The PDK used here is IHP SG13G2 with a modified .lib file: the timing, capacitance and power values were changed, while the .lef, .gds and wire RC files are unchanged. All results below are for the modified .lib, and differ from what the original PDK gives.

--- src/rtl/bus_master_if_pkg.sv ---
// rtl/bus_master_if_pkg.sv - shared bus master state, direction and signal-level definitions
package bus_master_if_pkg;

  // Bus interface controller states
  typedef enum logic [1:0] {
    BUS_IF_STATE_IDLE   = 2'd0,
    BUS_IF_STATE_REQ    = 2'd1,
    BUS_IF_STATE_ACCESS = 2'd2,
    BUS_IF_STATE_STALL  = 2'd3
  } bus_if_state_e;

  // Bus direction encoding
  localparam logic BUS_READ  = 1'b1;
  localparam logic BUS_WRITE = 1'b0;

  // Levels for the active-low bus handshake signals
  localparam logic BUS_ENABLE_N  = 1'b0;
  localparam logic BUS_DISABLE_N = 1'b1;

  // Default number of ACCESS cycles to wait for a slave before aborting
  localparam int BUS_DEFAULT_TIMEOUT = 16;

endpackage

--- src/rtl/bus_master_if.sv ---
// rtl/bus_master_if.sv - per-master request/grant/strobe/ready controller with ready watchdog
module bus_master_if
  import bus_master_if_pkg::*;
#(
  parameter int ADDR_W  = 30,
  parameter int DATA_W  = 32,
  parameter int TIMEOUT = BUS_DEFAULT_TIMEOUT
) (
  input  logic              clk,
  input  logic              reset,
  input  logic              stall,
  input  logic              flush,
  input  logic              if_req,
  input  logic [ADDR_W-1:0] if_addr,
  input  logic              if_rw,
  input  logic [DATA_W-1:0] if_wr_data,
  output logic [DATA_W-1:0] if_rd_data,
  output logic              busy,
  output logic              bus_err,
  output logic              bus_req_,
  input  logic              bus_grnt_,
  output logic              bus_as_,
  output logic              bus_rw,
  output logic [ADDR_W-1:0] bus_addr,
  output logic [DATA_W-1:0] bus_wr_data,
  input  logic [DATA_W-1:0] bus_rd_data,
  input  logic              bus_rdy_
);

  localparam int WDT_W = $clog2(TIMEOUT);
  localparam logic [WDT_W-1:0] WDT_LAST = WDT_W'(TIMEOUT - 1);

  bus_if_state_e     state_q;
  logic [WDT_W-1:0]  wdt_q;
  logic [ADDR_W-1:0] addr_q;
  logic              rw_q;
  logic [DATA_W-1:0] wdata_q;
  logic [DATA_W-1:0] rd_buf_q;
  logic              bus_req_q;
  logic              bus_as_q;
  logic              bus_rw_q;
  logic [ADDR_W-1:0] bus_addr_q;
  logic [DATA_W-1:0] bus_wr_data_q;
  logic              bus_err_q;

  logic in_access;
  logic rdy_seen;
  logic wdt_expired;
  logic is_read;

  assign in_access   = (state_q == BUS_IF_STATE_ACCESS);
  assign rdy_seen    = in_access && (bus_rdy_ == BUS_ENABLE_N);
  assign wdt_expired = in_access && (bus_rdy_ == BUS_DISABLE_N) && (wdt_q == WDT_LAST);
  assign is_read     = (rw_q != BUS_WRITE);

  assign bus_req_    = bus_req_q;
  assign bus_as_     = bus_as_q;
  assign bus_rw      = bus_rw_q;
  assign bus_addr    = bus_addr_q;
  assign bus_wr_data = bus_wr_data_q;
  assign bus_err     = bus_err_q;

  // Stage-facing stall and read data; ready data bypasses the buffer in its own cycle
  always_comb begin
    busy       = 1'b0;
    if_rd_data = rd_buf_q;
    case (state_q)
      BUS_IF_STATE_IDLE:   busy = if_req & ~flush;
      BUS_IF_STATE_REQ:    busy = 1'b1;
      BUS_IF_STATE_ACCESS: begin
        busy = ~(rdy_seen | wdt_expired);
        if (rdy_seen && is_read) begin
          if_rd_data = bus_rd_data;
        end
      end
      default:             busy = 1'b0;
    endcase
  end

  // Access sequencer: state, latched request, registered bus outputs and watchdog
  always_ff @(posedge clk) begin
    if (reset) begin
      state_q       <= BUS_IF_STATE_IDLE;
      wdt_q         <= '0;
      addr_q        <= '0;
      rw_q          <= BUS_READ;
      wdata_q       <= '0;
      rd_buf_q      <= '0;
      bus_req_q     <= BUS_DISABLE_N;
      bus_as_q      <= BUS_DISABLE_N;
      bus_rw_q      <= BUS_READ;
      bus_addr_q    <= '0;
      bus_wr_data_q <= '0;
      bus_err_q     <= 1'b0;
    end else begin
      bus_err_q <= 1'b0;
      case (state_q)
        BUS_IF_STATE_IDLE: begin
          if (if_req && !flush) begin
            addr_q    <= if_addr;
            rw_q      <= if_rw;
            wdata_q   <= if_wr_data;
            bus_req_q <= BUS_ENABLE_N;
            state_q   <= BUS_IF_STATE_REQ;
          end
        end
        BUS_IF_STATE_REQ: begin
          // A flush cancels the request even when the grant arrives in the same cycle
          if (flush) begin
            bus_req_q <= BUS_DISABLE_N;
            state_q   <= BUS_IF_STATE_IDLE;
          end else if (bus_grnt_ == BUS_ENABLE_N) begin
            bus_as_q      <= BUS_ENABLE_N;
            bus_addr_q    <= addr_q;
            bus_rw_q      <= rw_q;
            bus_wr_data_q <= wdata_q;
            wdt_q         <= '0;
            state_q       <= BUS_IF_STATE_ACCESS;
          end
        end
        BUS_IF_STATE_ACCESS: begin
          // Strobe lasts only the first ACCESS cycle
          bus_as_q <= BUS_DISABLE_N;
          if (rdy_seen || wdt_expired) begin
            bus_req_q <= BUS_DISABLE_N;
            state_q   <= stall ? BUS_IF_STATE_STALL : BUS_IF_STATE_IDLE;
            if (wdt_expired) begin
              bus_err_q <= 1'b1;
              rd_buf_q  <= '0;
            end else if (is_read) begin
              rd_buf_q <= bus_rd_data;
            end
          end else begin
            wdt_q <= wdt_q + 1'b1;
          end
        end
        BUS_IF_STATE_STALL: begin
          if (!stall) begin
            state_q <= BUS_IF_STATE_IDLE;
          end
        end
        default: state_q <= BUS_IF_STATE_IDLE;
      endcase
    end
  end

endmodule

--- config.mk ---
export PLATFORM = ihp-sg13g2
export DESIGN_NAME = bus_master_if
export DESIGN_NICKNAME = d
export VERILOG_FILES = /design/src/rtl/bus_master_if_pkg.sv /design/src/rtl/bus_master_if.sv
export SDC_FILE = /design/constraint.sdc
export NUM_CORES = 1
export LEC_CHECK = 0
export ABC_AREA = 1
export BUFFER_PORTS_ARGS = -buffer_cell sg13g2_buf_4
export CORE_ASPECT_RATIO = 0.9
export CORE_MARGIN = 30
export CORE_UTILIZATION = 25
export DETAILED_ROUTE_END_ITERATION = 8
export HOLD_SLACK_MARGIN = 0.02
export LIB_FILES = /design/modified/sg13g2_stdcell_typ_1p20V_25C.lib
export SYNTH_ARGS = -nofsm -noshare
export SYNTH_HDL_FRONTEND = slang
export SYNTH_SLANG_ARGS = --single-unit
--- constraint.sdc ---
create_clock -name clk -period 1.58 [get_ports clk]
set_input_delay 0.079 -clock clk [delete_from_list [all_inputs] [get_ports clk]]
set_output_delay 0.079 -clock clk [all_outputs]
set_load 0.02 [all_outputs]
--- ihp-sg13g2_excerpts/config.mk ---
# From ihp-sg13g2/config.mk (excerpt)
# The design's config.mk overrides what is set with ?=.
export DONT_USE_CELLS += \
sg13g2_lgcp_1 \
sg13g2_sighold \
sg13g2_slgcp_1 \
sg13g2_dfrbp_2
export CORE_MARGIN ?= 17.5
export PLACE_DENSITY ?= 0.65
export MIN_ROUTING_LAYER    ?= Metal2
export MAX_ROUTING_LAYER    ?= Metal5
--- ihp-sg13g2_excerpts/tech.lef ---
# From ihp-sg13g2/lef/sg13g2_tech.lef (excerpt)
LAYER Metal1
  TYPE ROUTING ;
  DIRECTION HORIZONTAL ;
  PITCH 0.42 ;
  WIDTH 0.16 ;
END Metal1
LAYER Metal2
  TYPE ROUTING ;
  DIRECTION VERTICAL ;
  PITCH 0.48 ;
  WIDTH 0.20 ;
END Metal2
LAYER Metal3
  TYPE ROUTING ;
  DIRECTION HORIZONTAL ;
  PITCH 0.42 ;
  WIDTH 0.20 ;
END Metal3
LAYER Metal4
  TYPE ROUTING ;
  DIRECTION VERTICAL ;
  PITCH 0.48 ;
  WIDTH 0.20 ;
END Metal4
LAYER Metal5
  TYPE ROUTING ;
  DIRECTION HORIZONTAL ;
  PITCH 0.42 ;
  WIDTH 0.20 ;
END Metal5
# From ihp-sg13g2/lef/sg13g2_stdcell.lef (excerpt)
SITE CoreSite
  CLASS CORE ;
  SIZE 0.48 BY 3.78 ;
END CoreSite
--- ihp-sg13g2_excerpts/setRC.tcl ---
# From ihp-sg13g2/setRC.tcl (excerpt)
# Resistance in kohm and capacitance in pF, per um of wire. Final timing uses extracted values instead.
set_layer_rc -layer Metal2 -resistance 2.53519E-03 -capacitance 1.69121E-04
set_layer_rc -layer Metal3 -resistance 1.54329E-03 -capacitance 1.82832E-04
set_layer_rc -layer Metal4 -resistance 6.31424E-04 -capacitance 1.66454E-04
set_layer_rc -layer Metal5 -resistance 6.84051E-04 -capacitance 8.57431E-05
set_wire_rc -signal -resistance 2.07259E-03 -capacitance 1.73072E-04
set_wire_rc -clock -resistance 2.48603E-03 -capacitance 1.44812E-04
--- ihp-sg13g2_excerpts/modified/cells.lib ---
/* Modified .lib (not the original IHP SG13G2 values) */
/* An excerpt, not the whole library; the values are the modified ones that the flow read. Cells:
   for some kinds of gate, the type with the most total area after synthesis (run 1). Some cells of
   the worst setup path after synthesis (run 1) are included. Delay tables are given for some arcs
   of that path, cut to the rows and columns near its slews and loads. The other tables are samples,
   cut to their first index points. Everything else is left out. */
/* /design/modified/sg13g2_stdcell_typ_1p20V_25C.lib (modified) */
library (sg13g2_stdcell_typ_1p20V_25C) {
  delay_model : table_lookup;
  capacitive_load_unit (1,pf);
  leakage_power_unit : "1pW";
  time_unit : "1ns";
  voltage_unit : "1V";
  nom_voltage : 1.2;
  power_lut_template (POWER_7x7ds1) {
    variable_1 : input_transition_time;
    variable_2 : total_output_net_capacitance;
  }
  lu_table_template (TIMING_DELAY_7x7ds1) {
    variable_1 : input_net_transition;
    variable_2 : total_output_net_capacitance;
  }
  power_lut_template (passive_POWER_7x1ds1) {
    variable_1 : input_transition_time;
  }
  cell (sg13g2_a21oi_2) {
    area : 14.5152;
    cell_leakage_power : 153.394;
    pin (Y) {
      direction : "output";
      function : "!((A1*A2)+B1)";
      timing () {
        related_pin : "A2";
        timing_sense : negative_unate;
        timing_type : combinational;
        cell_fall (TIMING_DELAY_7x7ds1) {
          index_1 ("0.0186, 0.0966");
          index_2 ("0.001, 0.0468, 0.078");
          values ( \
            "0.0423541, 0.143442, 0.210148", \
            "0.0714485, 0.182324, 0.249559" \
          );
        }
      }
      internal_power () {
        related_pin : "B1";
        rise_power (POWER_7x7ds1) {
          index_1 ("0.0186, 0.0966, 0.174");
          index_2 ("0.001, 0.0468, 0.078");
          values ( \
            "0.00724928, 0.00891702, 0.00878109", \
            "0.00722687, 0.00819566, 0.00810928", \
            "0.0079922, 0.00779606, 0.00803645" \
          );
        }
      }
    }
    pin (A1) {
      direction : "input";
      capacitance : 0.00517361;
      rise_capacitance : 0.00512472;
      fall_capacitance : 0.00522248;
    }
    pin (A2) {
      direction : "input";
      capacitance : 0.00541145;
      rise_capacitance : 0.00549251;
      fall_capacitance : 0.00533039;
    }
    pin (B1) {
      direction : "input";
      capacitance : 0.0050197;
      rise_capacitance : 0.00514567;
      fall_capacitance : 0.00489372;
    }
  }
  cell (sg13g2_buf_16) {
    area : 45.36;
    pin (X) {
      direction : "output";
      function : "A";
      timing () {
        related_pin : "A";
        timing_sense : positive_unate;
        timing_type : combinational;
        cell_rise (TIMING_DELAY_7x7ds1) {
          index_1 ("0.0186, 0.0966");
          index_2 ("0.001, 0.3744");
          values ( \
            "0.069962, 0.162428", \
            "0.117012, 0.21097" \
          );
        }
      }
    }
    pin (A) {
      direction : "input";
      capacitance : 0.0148334;
      rise_capacitance : 0.0150821;
      fall_capacitance : 0.0145847;
    }
  }
  cell (sg13g2_buf_8) {
    area : 23.5872;
    cell_leakage_power : 512.591;
    pin (X) {
      direction : "output";
      function : "A";
    }
    pin (A) {
      direction : "input";
      capacitance : 0.00745223;
      rise_capacitance : 0.0075767;
      fall_capacitance : 0.00732777;
    }
  }
  cell (sg13g2_dfrbpq_1) {
    area : 48.9888;
    cell_leakage_power : 193.996;
    pin (Q) {
      direction : "output";
      function : "IQ";
      timing () {
        related_pin : "CLK";
        timing_sense : non_unate;
        timing_type : rising_edge;
        cell_rise (TIMING_DELAY_7x7ds1) {
          index_1 ("0.0186, 0.0966, 0.174");
          index_2 ("0.001, 0.0234, 0.039");
          values ( \
            "0.215711, 0.305747, 0.365523", \
            "0.267559, 0.358389, 0.418325", \
            "0.302982, 0.393645, 0.453566" \
          );
        }
      }
    }
    pin (CLK) {
      direction : "input";
      capacitance : 0.00310204;
      rise_capacitance : 0.00332567;
      fall_capacitance : 0.00284114;
      internal_power () {
        rise_power (passive_POWER_7x1ds1) {
          index_1 ("0.0186, 0.0966, 0.174");
          values ( \
            "0.020768, 0.0200417, 0.0200914" \
          );
        }
      }
    }
    pin (D) {
      direction : "input";
      capacitance : 0.00158997;
      rise_capacitance : 0.00157867;
      fall_capacitance : 0.00160129;
    }
    pin (RESET_B) {
      direction : "input";
      capacitance : 0.00569706;
      rise_capacitance : 0.00570818;
      fall_capacitance : 0.00568779;
    }
    ff (IQ,IQN) {
      clear : "RESET_B'";
      clocked_on : "CLK";
      next_state : "D";
    }
  }
  cell (sg13g2_inv_1) {
    area : 5.4432;
    cell_leakage_power : 45.3623;
    pin (Y) {
      direction : "output";
      function : "!(A)";
    }
    pin (A) {
      direction : "input";
      capacitance : 0.00338359;
      rise_capacitance : 0.00344466;
      fall_capacitance : 0.00332254;
    }
  }
  cell (sg13g2_inv_16) {
    area : 34.4736;
    pin (Y) {
      direction : "output";
      function : "!(A)";
      timing () {
        related_pin : "A";
        timing_sense : negative_unate;
        timing_type : combinational;
        cell_rise (TIMING_DELAY_7x7ds1) {
          index_1 ("0.0186, 0.0966");
          index_2 ("0.001, 0.3744, 0.624");
          values ( \
            "0.031751, 0.147625, 0.22043", \
            "0.0557474, 0.218037, 0.293518" \
          );
        }
      }
    }
    pin (A) {
      direction : "input";
      capacitance : 0.0513779;
      rise_capacitance : 0.0522911;
      fall_capacitance : 0.0504646;
    }
  }
  cell (sg13g2_nand2_1) {
    area : 7.2576;
    cell_leakage_power : 54.4346;
    pin (Y) {
      direction : "output";
      function : "!(A*B)";
    }
    pin (A) {
      direction : "input";
      capacitance : 0.00288593;
      rise_capacitance : 0.00292764;
      fall_capacitance : 0.00284422;
    }
    pin (B) {
      direction : "input";
      capacitance : 0.00297812;
      rise_capacitance : 0.00309603;
      fall_capacitance : 0.0028602;
    }
  }
  cell (sg13g2_nand2b_2) {
    area : 14.5152;
    pin (Y) {
      direction : "output";
      function : "!(!A_N*B)";
      timing () {
        related_pin : "B";
        timing_sense : negative_unate;
        timing_type : combinational;
        cell_fall (TIMING_DELAY_7x7ds1) {
          index_1 ("0.0966, 0.174, 0.3294");
          index_2 ("0.001, 0.0468, 0.078");
          values ( \
            "0.0495194, 0.173784, 0.242608", \
            "0.0614483, 0.21038, 0.283396", \
            "0.0776375, 0.267956, 0.353151" \
          );
        }
      }
    }
    pin (A_N) {
      direction : "input";
      capacitance : 0.00219968;
      rise_capacitance : 0.00223209;
      fall_capacitance : 0.00216728;
    }
    pin (B) {
      direction : "input";
      capacitance : 0.00561566;
      rise_capacitance : 0.00570838;
      fall_capacitance : 0.00552294;
    }
  }
  cell (sg13g2_nor2_1) {
    area : 7.2576;
    cell_leakage_power : 44.7787;
    pin (Y) {
      direction : "output";
      function : "!(A+B)";
    }
    pin (A) {
      direction : "input";
      capacitance : 0.00291905;
      rise_capacitance : 0.00289169;
      fall_capacitance : 0.00294641;
    }
    pin (B) {
      direction : "input";
      capacitance : 0.0028023;
      rise_capacitance : 0.00287306;
      fall_capacitance : 0.00273153;
    }
  }
  cell (sg13g2_nor3_2) {
    area : 16.3296;
    pin (Y) {
      direction : "output";
      function : "!(A+B+C)";
      timing () {
        related_pin : "C";
        timing_sense : negative_unate;
        timing_type : combinational;
        cell_rise (TIMING_DELAY_7x7ds1) {
          index_1 ("0.0186, 0.0966");
          index_2 ("0.001, 0.0468");
          values ( \
            "0.0476868, 0.261132", \
            "0.0716132, 0.291324" \
          );
        }
      }
    }
    pin (A) {
      direction : "input";
      capacitance : 0.0055293;
      rise_capacitance : 0.00546615;
      fall_capacitance : 0.00559245;
    }
    pin (B) {
      direction : "input";
      capacitance : 0.00552173;
      rise_capacitance : 0.00552014;
      fall_capacitance : 0.0055233;
    }
    pin (C) {
      direction : "input";
      capacitance : 0.00534898;
      rise_capacitance : 0.00551342;
      fall_capacitance : 0.00518452;
    }
  }
  cell (sg13g2_o21ai_1) {
    area : 9.072;
    cell_leakage_power : 55.7216;
    pin (Y) {
      direction : "output";
      function : "!((A1+A2)*B1)";
      timing () {
        related_pin : "A1";
        timing_sense : negative_unate;
        timing_type : combinational;
        cell_rise (TIMING_DELAY_7x7ds1) {
          index_1 ("0.0186, 0.0966");
          index_2 ("0.001, 0.0234, 0.039");
          values ( \
            "0.0715204, 0.239281, 0.354153", \
            "0.102023, 0.273954, 0.389129" \
          );
        }
      }
      internal_power () {
        related_pin : "B1";
        rise_power (POWER_7x7ds1) {
          index_1 ("0.0186, 0.0966");
          index_2 ("0.001, 0.0234, 0.039");
          values ( \
            "0.00300348, 0.00391429, 0.00390077", \
            "0.00273149, 0.00349569, 0.00356481" \
          );
        }
      }
    }
    pin (A1) {
      direction : "input";
      capacitance : 0.00279839;
      rise_capacitance : 0.00287527;
      fall_capacitance : 0.0027215;
    }
    pin (A2) {
      direction : "input";
      capacitance : 0.0027727;
      rise_capacitance : 0.00292786;
      fall_capacitance : 0.00261754;
    }
    pin (B1) {
      direction : "input";
      capacitance : 0.00266399;
      rise_capacitance : 0.00273868;
      fall_capacitance : 0.0025893;
    }
  }
  cell (sg13g2_tiehi) {
    area : 7.2576;
    cell_leakage_power : 25.5491;
    pin (L_HI) {
      direction : "output";
      function : "1";
    }
  }
}
(results with the modified .lib)
# ---- The excerpt's cells in the synthesized netlist (run 1)
# cell_type count total_area_um2
set synth_cells_by_type {}
lappend synth_cells_by_type {dfrbpq_1 167 8181.1}
lappend synth_cells_by_type {a21oi_2 91 1320.9}
lappend synth_cells_by_type {o21ai_1 129 1170.3}
lappend synth_cells_by_type {nand2_1 86 624.2}
lappend synth_cells_by_type {buf_8 21 495.3}
lappend synth_cells_by_type {inv_1 72 391.9}
lappend synth_cells_by_type {buf_16 7 317.5}
lappend synth_cells_by_type {nor2_1 11 79.8}
lappend synth_cells_by_type {inv_16 2 68.9}
lappend synth_cells_by_type {nor3_2 1 16.3}
lappend synth_cells_by_type {nand2b_2 1 14.5}
lappend synth_cells_by_type {tiehi 1 7.3}
lappend synth_cells_by_type {{other types (10)} 151 1500.5}
lappend synth_cells_by_type {total 740 14188.6}

# ---- Worst setup path after synthesis (run 1), arc by arc
# OpenSTA, ideal clock, no wires.
dict set report synth_path_start {
  kind {register to register}
  launch_clk_at_ns 0.0000
}
# cell_type pins edges in_slew_ns fanout load_pF arc_delay_ns t_out_ns
set synth_arcs {}
lappend synth_arcs {dfrbpq_1 {CLK -> Q} {rise -> rise} 0.0000 5 0.0246 0.2978 0.2978}
lappend synth_arcs {inv_4 {A -> Y} {rise -> fall} 0.1489 4 0.0164 0.0911 0.3889}
lappend synth_arcs {nor3_2 {C -> Y} {fall -> rise} 0.0654 4 0.0139 0.1233 0.5122}
lappend synth_arcs {nand2b_2 {B -> Y} {rise -> fall} 0.1314 1 0.0073 0.0736 0.5858}
lappend synth_arcs {buf_8 {A -> X} {fall -> fall} 0.0547 6 0.0646 0.1285 0.7143}
lappend synth_arcs {inv_16 {A -> Y} {fall -> rise} 0.0505 10 0.0833 0.0713 0.7855}
lappend synth_arcs {buf_16 {A -> X} {rise -> rise} 0.0590 10 0.0657 0.1105 0.8960}
lappend synth_arcs {buf_16 {A -> X} {rise -> rise} 0.0398 10 0.0549 0.0962 0.9922}
lappend synth_arcs {a21oi_2 {A2 -> Y} {rise -> fall} 0.0356 1 0.0016 0.0500 1.0422}
dict set report synth_capture {
  arrival_ns 1.0422
  t_required_ns 1.4092
  path_slack_ns 0.3670
}

(results with the modified .lib)
==> out/qor.yml, run 1 <==
drive_gt1_share_pct: 37.93
dieHeight_um: 286.0
antenna_found_initial: 0
die_w_um: 311.1
finalWirelength_mm: 36.30
drtIter0Drc: 284
finalCritPeriodShare_pct: 107.4
hold_viol_final: 0
whs_ns: 0.05890
antenna_left: 0
metal3_length_mm: 13.58
grt_util_all_layers_pct: 5.242
startpoint_type: "register"
dp_hpwl_mm: 26.34
grt_max_degree: 17
maxSlewHeadroom_pct: 92.04
place_congestion: 0.5265
core-area_um2: 55880
ios: 201
violations: "max-fanout violations, negative setup slack"
clock_sinks: 167
via_count: 6870
fin_util_pct: 41.31
power.total_w: 0.02413
antenna_cells: 0
placed_cells_incl_taps: 1159
skew_ns: 0.005898
required_ns: 1.50
critPathMaxFanout: 7
wl_metal2_mm: 21.76
worstSetupPathType: "register to primary output"
postSynthAreaPerCell_um2: 19.17
clk_latency_ns: 0.46
power.leakage_nw: 1081
wl_per_cell_um: 26.32
yosysWarnings: 1
grt.overflow.total: 0
worst_ep_arrival_time_ns: 1.62
tns_ns: -2.931
synth_area_um2: 14190
slew_viol_final: 0
nWellTaps: 0
worst_pin_slew_ns: 0.1995
drv_fanout: 1
status: "complete, but fails checks"
synth_seq_area_share_pct: 57.66
metal4_length_um: 964
synth_cell_types: 22
grt_pass1_vias: 7251
fin_nets: 1476
final_cells: 1379
setup_viol: 32
drc: 0
start_util_pct: 25.39
period_minus_slack_ns: 1.696
std_cell_rows: 59
cts_buffers: 49
synth_seq_cells: 167
numPortBuffers: 200
n_fill_cell: 3310
syn2layout_area_growth_pct: 62.70
endpoint_kind: "primary output"
hold_class: "input port to register"
synthCells: 740
clockBufferDepth: 3
dieArea_um2: 88980
first_pass_iters: 4
tritoncts: "done"
fmax_mhz: 589.6
max_cap_violations: 0
cts_root_buf: "buf_8"
setup_ws_ns: -0.1162
viasPerCell: 4.982
grt_pass1_wl_mm: 53.01
power_density_nw_per_um2: 1045
path_clk_slew_ns: 0.04
rsz0062_at_grt: "true"
vdd.ir_drop.worst_uv: 15780
htreeDepth: 5
[state kept, by name, indices dropped and copies added (netlist names)]
signal and flops:
wdata_q 32, bus_req_ 1, is_read 1, rd_buf_q 32, addr_q 30, bus_addr 30, state_q 2, bus_err 1
bus_as_ 1, bus_rw 1, bus_wr_data 32, wdt_q 4
[metrics by stage]
stage               setup WS (ns)  cell area, um2
floorplan                  0.3670           15390
global placement          0.09580           18040
detailed placement        0.03982           18040
CTS                       -0.1455           22610
global route              -0.2590           23080
finish                    -0.1162           23080
[cell families (layout without fill, tap and decap cells)]
group	after synthesis	in the layout	share of synthesized area (%)
compound gates	293	293	22.23
flops	167	167	57.66
simple gates	146	146	8.619
buf+inv	133	606	11.45
other cells	1	167	0.05115
[path summary, 6_finish.rpt]
| kind | startpoint | to | slack, ns | depth (start not counted) |
|---|---|---|---|---|
| min | if_req | state_q[0] | 0.06 | 6 |
| max reg2reg | state_q[0] | bus_addr[11] | 0.04 | 9 |
| max | state_q[0] | if_rd_data[7] | -0.12 | 10 |
| min reg2reg | wdt_q[1] | wdt_q[1] | 0.39 | 2 |
[report_power, final]
part | total [W] | internal, W | switching (W)
clock network | 0.00716 | 0.00573 | 0.00143
logic | 0.00448 | 0.00296 | 0.00152
registers | 0.0125 | 0.0123 | 0.000166
[area by class of cell]
| type | count | area [um2] | area share [%] |
|---|---|---|---|
| clock buffer | 56 | 1606 | 6.956 |
| inverter | 79 | 504.4 | 2.185 |
| multi-input combinational | 439 | 4594 | 19.90 |
| sequential | 167 | 8185 | 35.46 |
| tie | 167 | 1212 | 5.250 |
| timing repair buffer | 471 | 6984 | 30.25 |
[cell usage in the layout, fill, tap and decap left out]
cell and count:
buf_16 33, inv_4 2, nand2_2 91, dfrbpq_1 165, dlygate4sd3_1 100, dfrbpq_2 2
nor2_1 10, nor2b_2 1, nor3_2 1, nand3_1 8, nand2b_2 1, a21oi_2 91
inv_1 72, buf_1 99, buf_2 34, inv_2 3, buf_8 71, buf_4 190
nor2_2 1, o21ai_1 129, a21oi_1 73, tiehi 167, inv_16 2, nor3_1 4
nand2_1 27, nor2b_1 2
[worst max-delay path, cell delays in order, from the launching register on]
cell and delay, ns:
dfrbpq_2 0.27, inv_4 0.06, nand2_2 0.06, inv_2 0.06, nand3_1 0.10, buf_8 0.17, inv_16 0.09, buf_16 0.11
nand2_2 0.07, nand2_2 0.06, buf_8 0.11
[what timing repair did]
action | in CTS | in global routing
hold buffers | 100 | 0
pin swaps | 26 | 9
gates resized for setup | 143 | 38
setup buffers | 38 | 31
hold endpoints to repair | 103 | 0
endpoints found under the setup margin | 33 | 102
[Yosys cell counts, drive strengths merged]
cell type | number | area share [%]
inv | 79 | 3.6
tiehi | 1 | 0.051
buf | 54 | 7.9
o21ai | 129 | 8.2
nor3 | 5 | 0.37
nand2b | 1 | 0.10
nand2 | 118 | 6.9
nor2b | 3 | 0.22
dfrbpq | 167 | 58
nor2 | 11 | 0.56
a21oi | 164 | 14
nand3 | 8 | 0.51
[per-layer routing]
metal / share of wire, % / GRT usage [%]
Metal5: 0 / 0
Metal4: 2.7 / 0.1254
Metal3: 37 / 7.459
Metal2: 60 / 14.15
Power figures use the tool's default switching activity.
==> inputs of run 2 (changes only) <==
--- a/config.mk
+++ b/config.mk
@@ -7,8 +7,7 @@
 export LEC_CHECK = 0
 export ABC_AREA = 1
 export BUFFER_PORTS_ARGS = -buffer_cell sg13g2_buf_4
-export CORE_ASPECT_RATIO = 0.9
-export CORE_MARGIN = 30
+export CORE_ASPECT_RATIO = 0.8
 export CORE_UTILIZATION = 25
 export DETAILED_ROUTE_END_ITERATION = 8
 export HOLD_SLACK_MARGIN = 0.02
(results with the modified .lib)
==> run 2 against run 1 <==
  * Register-to-register slack worse by 0.02 ns
  * Largest cell class unchanged
  * Final area down 2.1%
  * Clock power about the same
  * Routed wire length down 9.0%
  * Global-route usage up 0.53 points
  * Clock-buffer cell count unchanged
  * Worst hold slack better by 0.25 ns
  * Flip-flop and latch count unchanged
  * Sequential share of layout area up 0.77 points
  * First-iteration DRC count up 21%
  * Critical endpoint is now if_rd_data[19]
  * Critical path type unchanged
  * The run still ends with max-fanout violations, negative setup slack unresolved
  * Sequential power about the same
==> out/qor.yml, run 2 (same netlist as run 1, synthesis figures left out) <==
maxSlewHeadroom_pct: 91.32
top_usage_layer: "Metal2"
critPathMaxFanout: 8
fmax_mhz: 584.4
path_delay_family: "buffers and inverters"
htreeDepth: 5
nWellTaps: 0
dp_hpwl_mm: 23.37
drc: 0
worstSetupPathType: "register to primary output"
vdd.ir_drop.worst_uv: 14960
clock_sinks: 167
tns_ns: -3.312
rsz0062_at_grt: "true"
power.total_w: 0.02384
max_cap_violations: 0
grt.overflow.total: 0
power.leakage_nw: 1097
critical_path.cell_chain: "inv_4, nand2_2, inv_2, nand3_1, buf_8, buf_4, nand2_1, nand2_2, buf_8"
final_common_cell: "buf_4"
numPortBuffers: 200
endpoint_kind: "primary output"
worst_ep_arrival_time_ns: 1.63
path_buf_inv: 5
hold_viol_final: 0
dieHeight_um: 248.1
period_minus_slack_ns: 1.711
setup_viol: 32
cts_root_buf: "buf_8"
place_congestion: 0.5327
grt_pass1_vias: 7078
drive_gt1_share_pct: 36.22
violations: "max-fanout violations, negative setup slack"
worst_pin_slew_ns: 0.2176
use_metal4_pct: 0.1077
skew_ns: 0.008108
grt_max_degree: 17
fin_nets: 1447
start_util_pct: 25.21
required_ns: 1.50
slew_viol_final: 0
hold_class: "input port to register"
grt_pass1_wl_mm: 49.93
final_cells: 1350
slowest_stage: "dfrbpq_2"
clk_latency_ns: 0.46
n_fill_cell: 3381
first_pass_iters: 5
whs_ns: 0.3090
die_w_um: 301.4
finalWirelength_mm: 33.02
startpoint_type: "register"
cts_buffers: 49
syn2layout_area_growth_pct: 59.22
viasPerCell: 4.980
status: "complete, but fails checks"
setup_ws_ns: -0.1312
antenna_left: 0
path_clk_slew_ns: 0.04
drv_fanout: 1
placed_cells_incl_taps: 1144
multiInputGateArea_um2: 4540
core-area_um2: 56290
clockBufferDepth: 3
finalCritPeriodShare_pct: 108.3
layout.area.seq_um2: 8185
via_count: 6723
fin_util_pct: 40.13
tritoncts: "done"
grtUsagemetal3_pct: 8.546
std_cell_rows: 56
final_cell_mix: "186 x buf_4, 167 x tiehi, 165 x dfrbpq_1, 129 x o21ai_1, 101 x dlygate4sd3_1"
ios: 201
cpPeakStageDelay_ns: 0.27
antenna_cells: 0
antenna_found_initial: 0
grt_util_all_layers_pct: 5.768
drtIter0Drc: 343
power_density_nw_per_um2: 1055
dieArea_um2: 74760
use_metal2_pct: 15.04
wl_per_cell_um: 24.46
-- run 2: cell types whose count changed in the layout (fill, tap and decap cells not counted), moves of 4 or more --
cell,change
nand2_2,-16
nand2_1,+16
buf_4,-4
buf_1,-11
buf_2,-10
buf_16,-5
-- run 2: final cells by class --
class | count | area share (%)
sequential | 167 | 36.23
multi-input combinational | 439 | 20.09
inverter | 79 | 2.233
tie | 167 | 5.365
clock buffer | 56 | 7.108
timing repair buffer | 442 | 28.97
-- run 2: report_power, final --
group	internal, W	total [W]	switching (W)
sequential	0.0123	0.0125	0.000156
combinational	0.00274	0.00420	0.00146
clock	0.00573	0.00716	0.00142
-- run 2: final timing paths --
kind / startpoint / to / slack [ns] / depth (start not counted)
max: state_q[0] / if_rd_data[19] / -0.13 / 9
min: reset / wdt_q[2] / 0.31 / 3
max reg2reg: state_q[0] / bus_wr_data[18] / 0.02 / 9
min reg2reg: rd_buf_q[18] / rd_buf_q[18] / 0.40 / 2
-- run 2: worst reg2reg max path, stage delays in order, from the launching register on --
cell and delay, ns:
dfrbpq_2 0.28, inv_4 0.06, buf_1 0.12, nor3_2 0.12, nand2b_2 0.20, inv_16 0.13, buf_4 0.19, buf_2 0.14
o21ai_1 0.09, a21oi_2 0.07
-- run 2: per-layer routing --
layer | vias up | wire, um
Metal1 | 3633 | -
Metal2 | 2991 | 19220
Metal3 | 99 | 12960
Metal4 | 0 | 838
Metal5 | - | 0
-- run 2: per-stage QoR --
stage          area, um2  worst slack (ns)
2_1_floorplan      15390            0.3670
3_3_place_gp       17910          -0.05248
3_5_place_dp       17910          -0.07024
4_1_cts            22220           -0.1311
5_1_grt            22590           -0.2279
6_report           22590           -0.1312
-- run 2: repair_timing --
item / 4_1_cts / 5_1_grt
endpoints found under the setup margin: 54 / 111
gates resized for setup: 119 / 32
endpoints found under the hold margin: 103 / 0
setup buffers: 30 / 19
pin swaps: 1 / 4
hold buffers: 101 / 0
==> inputs of run 3 (changes only) <==
--- a/config.mk
+++ b/config.mk
@@ -8,10 +8,12 @@
 export ABC_AREA = 1
 export BUFFER_PORTS_ARGS = -buffer_cell sg13g2_buf_4
 export CORE_ASPECT_RATIO = 0.8
-export CORE_UTILIZATION = 25
+export CORE_MARGIN = 20
+export CORE_UTILIZATION = 43
 export DETAILED_ROUTE_END_ITERATION = 8
 export HOLD_SLACK_MARGIN = 0.02
 export LIB_FILES = /design/modified/sg13g2_stdcell_typ_1p20V_25C.lib
+export PLACE_DENSITY = 0.67
 export SYNTH_ARGS = -nofsm -noshare
 export SYNTH_HDL_FRONTEND = slang
 export SYNTH_SLANG_ARGS = --single-unit
(results with the modified .lib)
==> run 3 against run 2 <==
  * The flow still finishes with violations (max-fanout violations, negative setup slack)
  * Global-route usage increased by 2.5 points
  * Combinational power decreased by 7.1%
  * Sequential power about the same
  * Clock-buffer cell count unchanged
  * Critical path type unchanged
  * Clock skew increased by 0.0010 ns
  * Register-to-register slack improved by 0.06 ns
  * Final area decreased by 1.7%
  * Power decreased by 1.5%
  * First-iteration DRC count decreased by 26%
  * Non-clock buffer count decreased by 1
  * Largest power group unchanged
==> out/qor.yml, run 3 (same netlist as run 1, synthesis figures left out) <==
cp_common_cell: "nand2_2"
swShare_pct: 12.53
antenna_cells: 0
dieArea_um2: 49220
std_cell_rows: 42
critical_path.cell_chain: "inv_4, nand2_2, inv_2, nand3_1, buf_8, inv_16, buf_16, nand2_2, nand2_2, buf_8"
antenna_found_initial: 0
slowest_stage: "dfrbpq_2"
r2r_end: "bus_wr_data[15]"
nWellTaps: 0
setup_ws_ns: -0.1401
startpoint_type: "register"
drtIter0Drc: 255
rsz0062_at_grt: "true"
maxSlewHeadroom_pct: 91.75
start_util_pct: 44.12
finalCritPeriodShare_pct: 108.9
drv_fanout: 1
place_congestion: 0.5439
hold_depth: 6
hold_viol_final: 0
violations: "max-fanout violations, negative setup slack"
clock_sinks: 167
regToRegSetupSlack_ns: 0.08
grt_pass1_vias: 7040
die_w_um: 243.1
clockBufferDepth: 3
tns_ns: -3.524
n_fill_cell: 1422
r2r_cells: 9
first_pass_iters: 4
metal4_length_um: 751
power_frac_comb_pct: 16.6
final_cell_mix: "187 x buf_4, 167 x tiehi, 165 x dfrbpq_1, 129 x o21ai_1, 101 x buf_1"
power_switching_w: 0.002942
status: "complete, but fails checks"
worst_pin_slew_ns: 0.2070
metal3_length_mm: 12.53
drc: 0
tritoncts: "done"
grt.overflow.total: 0
finalWirelength_mm: 31.00
grt_util_all_layers_pct: 8.281
path_clk_slew_ns: 0.03
grt_max_degree: 17
fmax_mhz: 581.4
required_ns: 1.50
period_minus_slack_ns: 1.720
cpPeakStageDelay_ns: 0.27
worstReg2RegStart: "state_q[0]"
syn2layout_area_growth_pct: 56.52
slew_viol_final: 0
cts_root_buf: "buf_8"
clk_latency_ns: 0.46
clkPwrFrac_pct: 30.3
vdd.ir_drop.worst_uv: 25490
worstSetupPathType: "register to primary output"
wl_metal2_mm: 17.72
endpoint_kind: "primary output"
dp_hpwl_mm: 22.46
dieHeight_um: 202.5
core-area_um2: 32160
critPathMaxFanout: 8
dp_worst_setup_slack_ns: 0.02624
fin_nets: 1446
hold_class: "input port to register"
worst_ep_arrival_time_ns: 1.64
min_to: "bus_err"
cts_buffers: 49
skew_ns: 0.009119
min-delay-start: "bus_rdy_"
setup_viol: 32
p_int_w: 0.02054
htreeDepth: 5
numPortBuffers: 200
viasPerCell: 4.927
wl_per_cell_um: 22.98
power.total_w: 0.02348
grt_pass1_wl_mm: 47.40
antenna_left: 0
max_cap_violations: 0
fin_util_pct: 69.06
power.leakage_nw: 445.5
via_count: 6646
ios: 201
final_common_cell: "buf_4"
pwr-share-seq_pct: 53.1
drive_gt1_share_pct: 34.69
power_density_nw_per_um2: 1057
==> run 3: worst max-delay path, delay by kind of cell (launching register included) <==
kind / cells / cell delay (ns)
DFF: 1 / 0.27
and+or+nand+nor: 4 / 0.34
buffers and inverters: 6 / 0.57
==> run 3: layout make-up <==
cell class | instances | area, um2 | area share (%)
repair buffers | 441 | 6191 | 27.88
inverters | 79 | 504.4 | 2.271
flip-flops and latches | 167 | 8185 | 36.85
clock buffers | 56 | 1606 | 7.230
multi-input cells | 439 | 4511 | 20.31
tie cells | 167 | 1212 | 5.458
==> run 3: per-layer routing <==
metal	part of all wire, %	global-route usage [%]
Metal5	0	0
Metal4	2.4	0.2005
Metal3	40	12.37
Metal2	57	21.47
==> run 3: per-stage QoR <==
stage / instances / instance area [um2] / hold WS (ns)
2_1_floorplan: 906 / 15390 / 0.2043
3_3_place_gp: 1154 / 17960 / 0.2835
3_5_place_dp: 1154 / 17960 / 0.2858
4_1_cts: 1338 / 21970 / 0.06584
5_1_grt: 1349 / 22210 / 0.1080
6_report: 1349 / 22210 / 0.1258
==> run 3: what timing repair did <==
item / in CTS / in global routing
endpoints found under the setup margin: 34 / 105
hold buffers: 100 / 0
setup buffers: 28 / 11
hold endpoints to repair: 103 / 0
gates resized for setup: 89 / 31
pin swaps: 3 / 3
==> run 3: power groups by stage <==
stage | registers, W | logic [W] | clock network, W
after floorplan | 0.0127 | 0.00192 | 0
after global placement | 0.0126 | 0.00288 | 0
after detailed placement | 0.0126 | 0.00290 | 0
after CTS | 0.0125 | 0.00377 | 0.00717
after global routing | 0.0125 | 0.00414 | 0.00739
final | 0.0125 | 0.00390 | 0.00711
==> run 3: how the worst max path moves through the flow <==
stage                          start        endpoint  slack (ns)  cells after the start
after floorplan           state_q[0]     bus_addr[0]        0.37                      8
final                     state_q[0]  if_rd_data[23]       -0.14                     10
after detailed placement  state_q[0]  if_rd_data[17]        0.03                     10
after global routing      state_q[0]  if_rd_data[23]       -0.28                     10
after global placement    state_q[0]  if_rd_data[18]        0.05                     10
after CTS                 state_q[0]  if_rd_data[10]       -0.15                     10
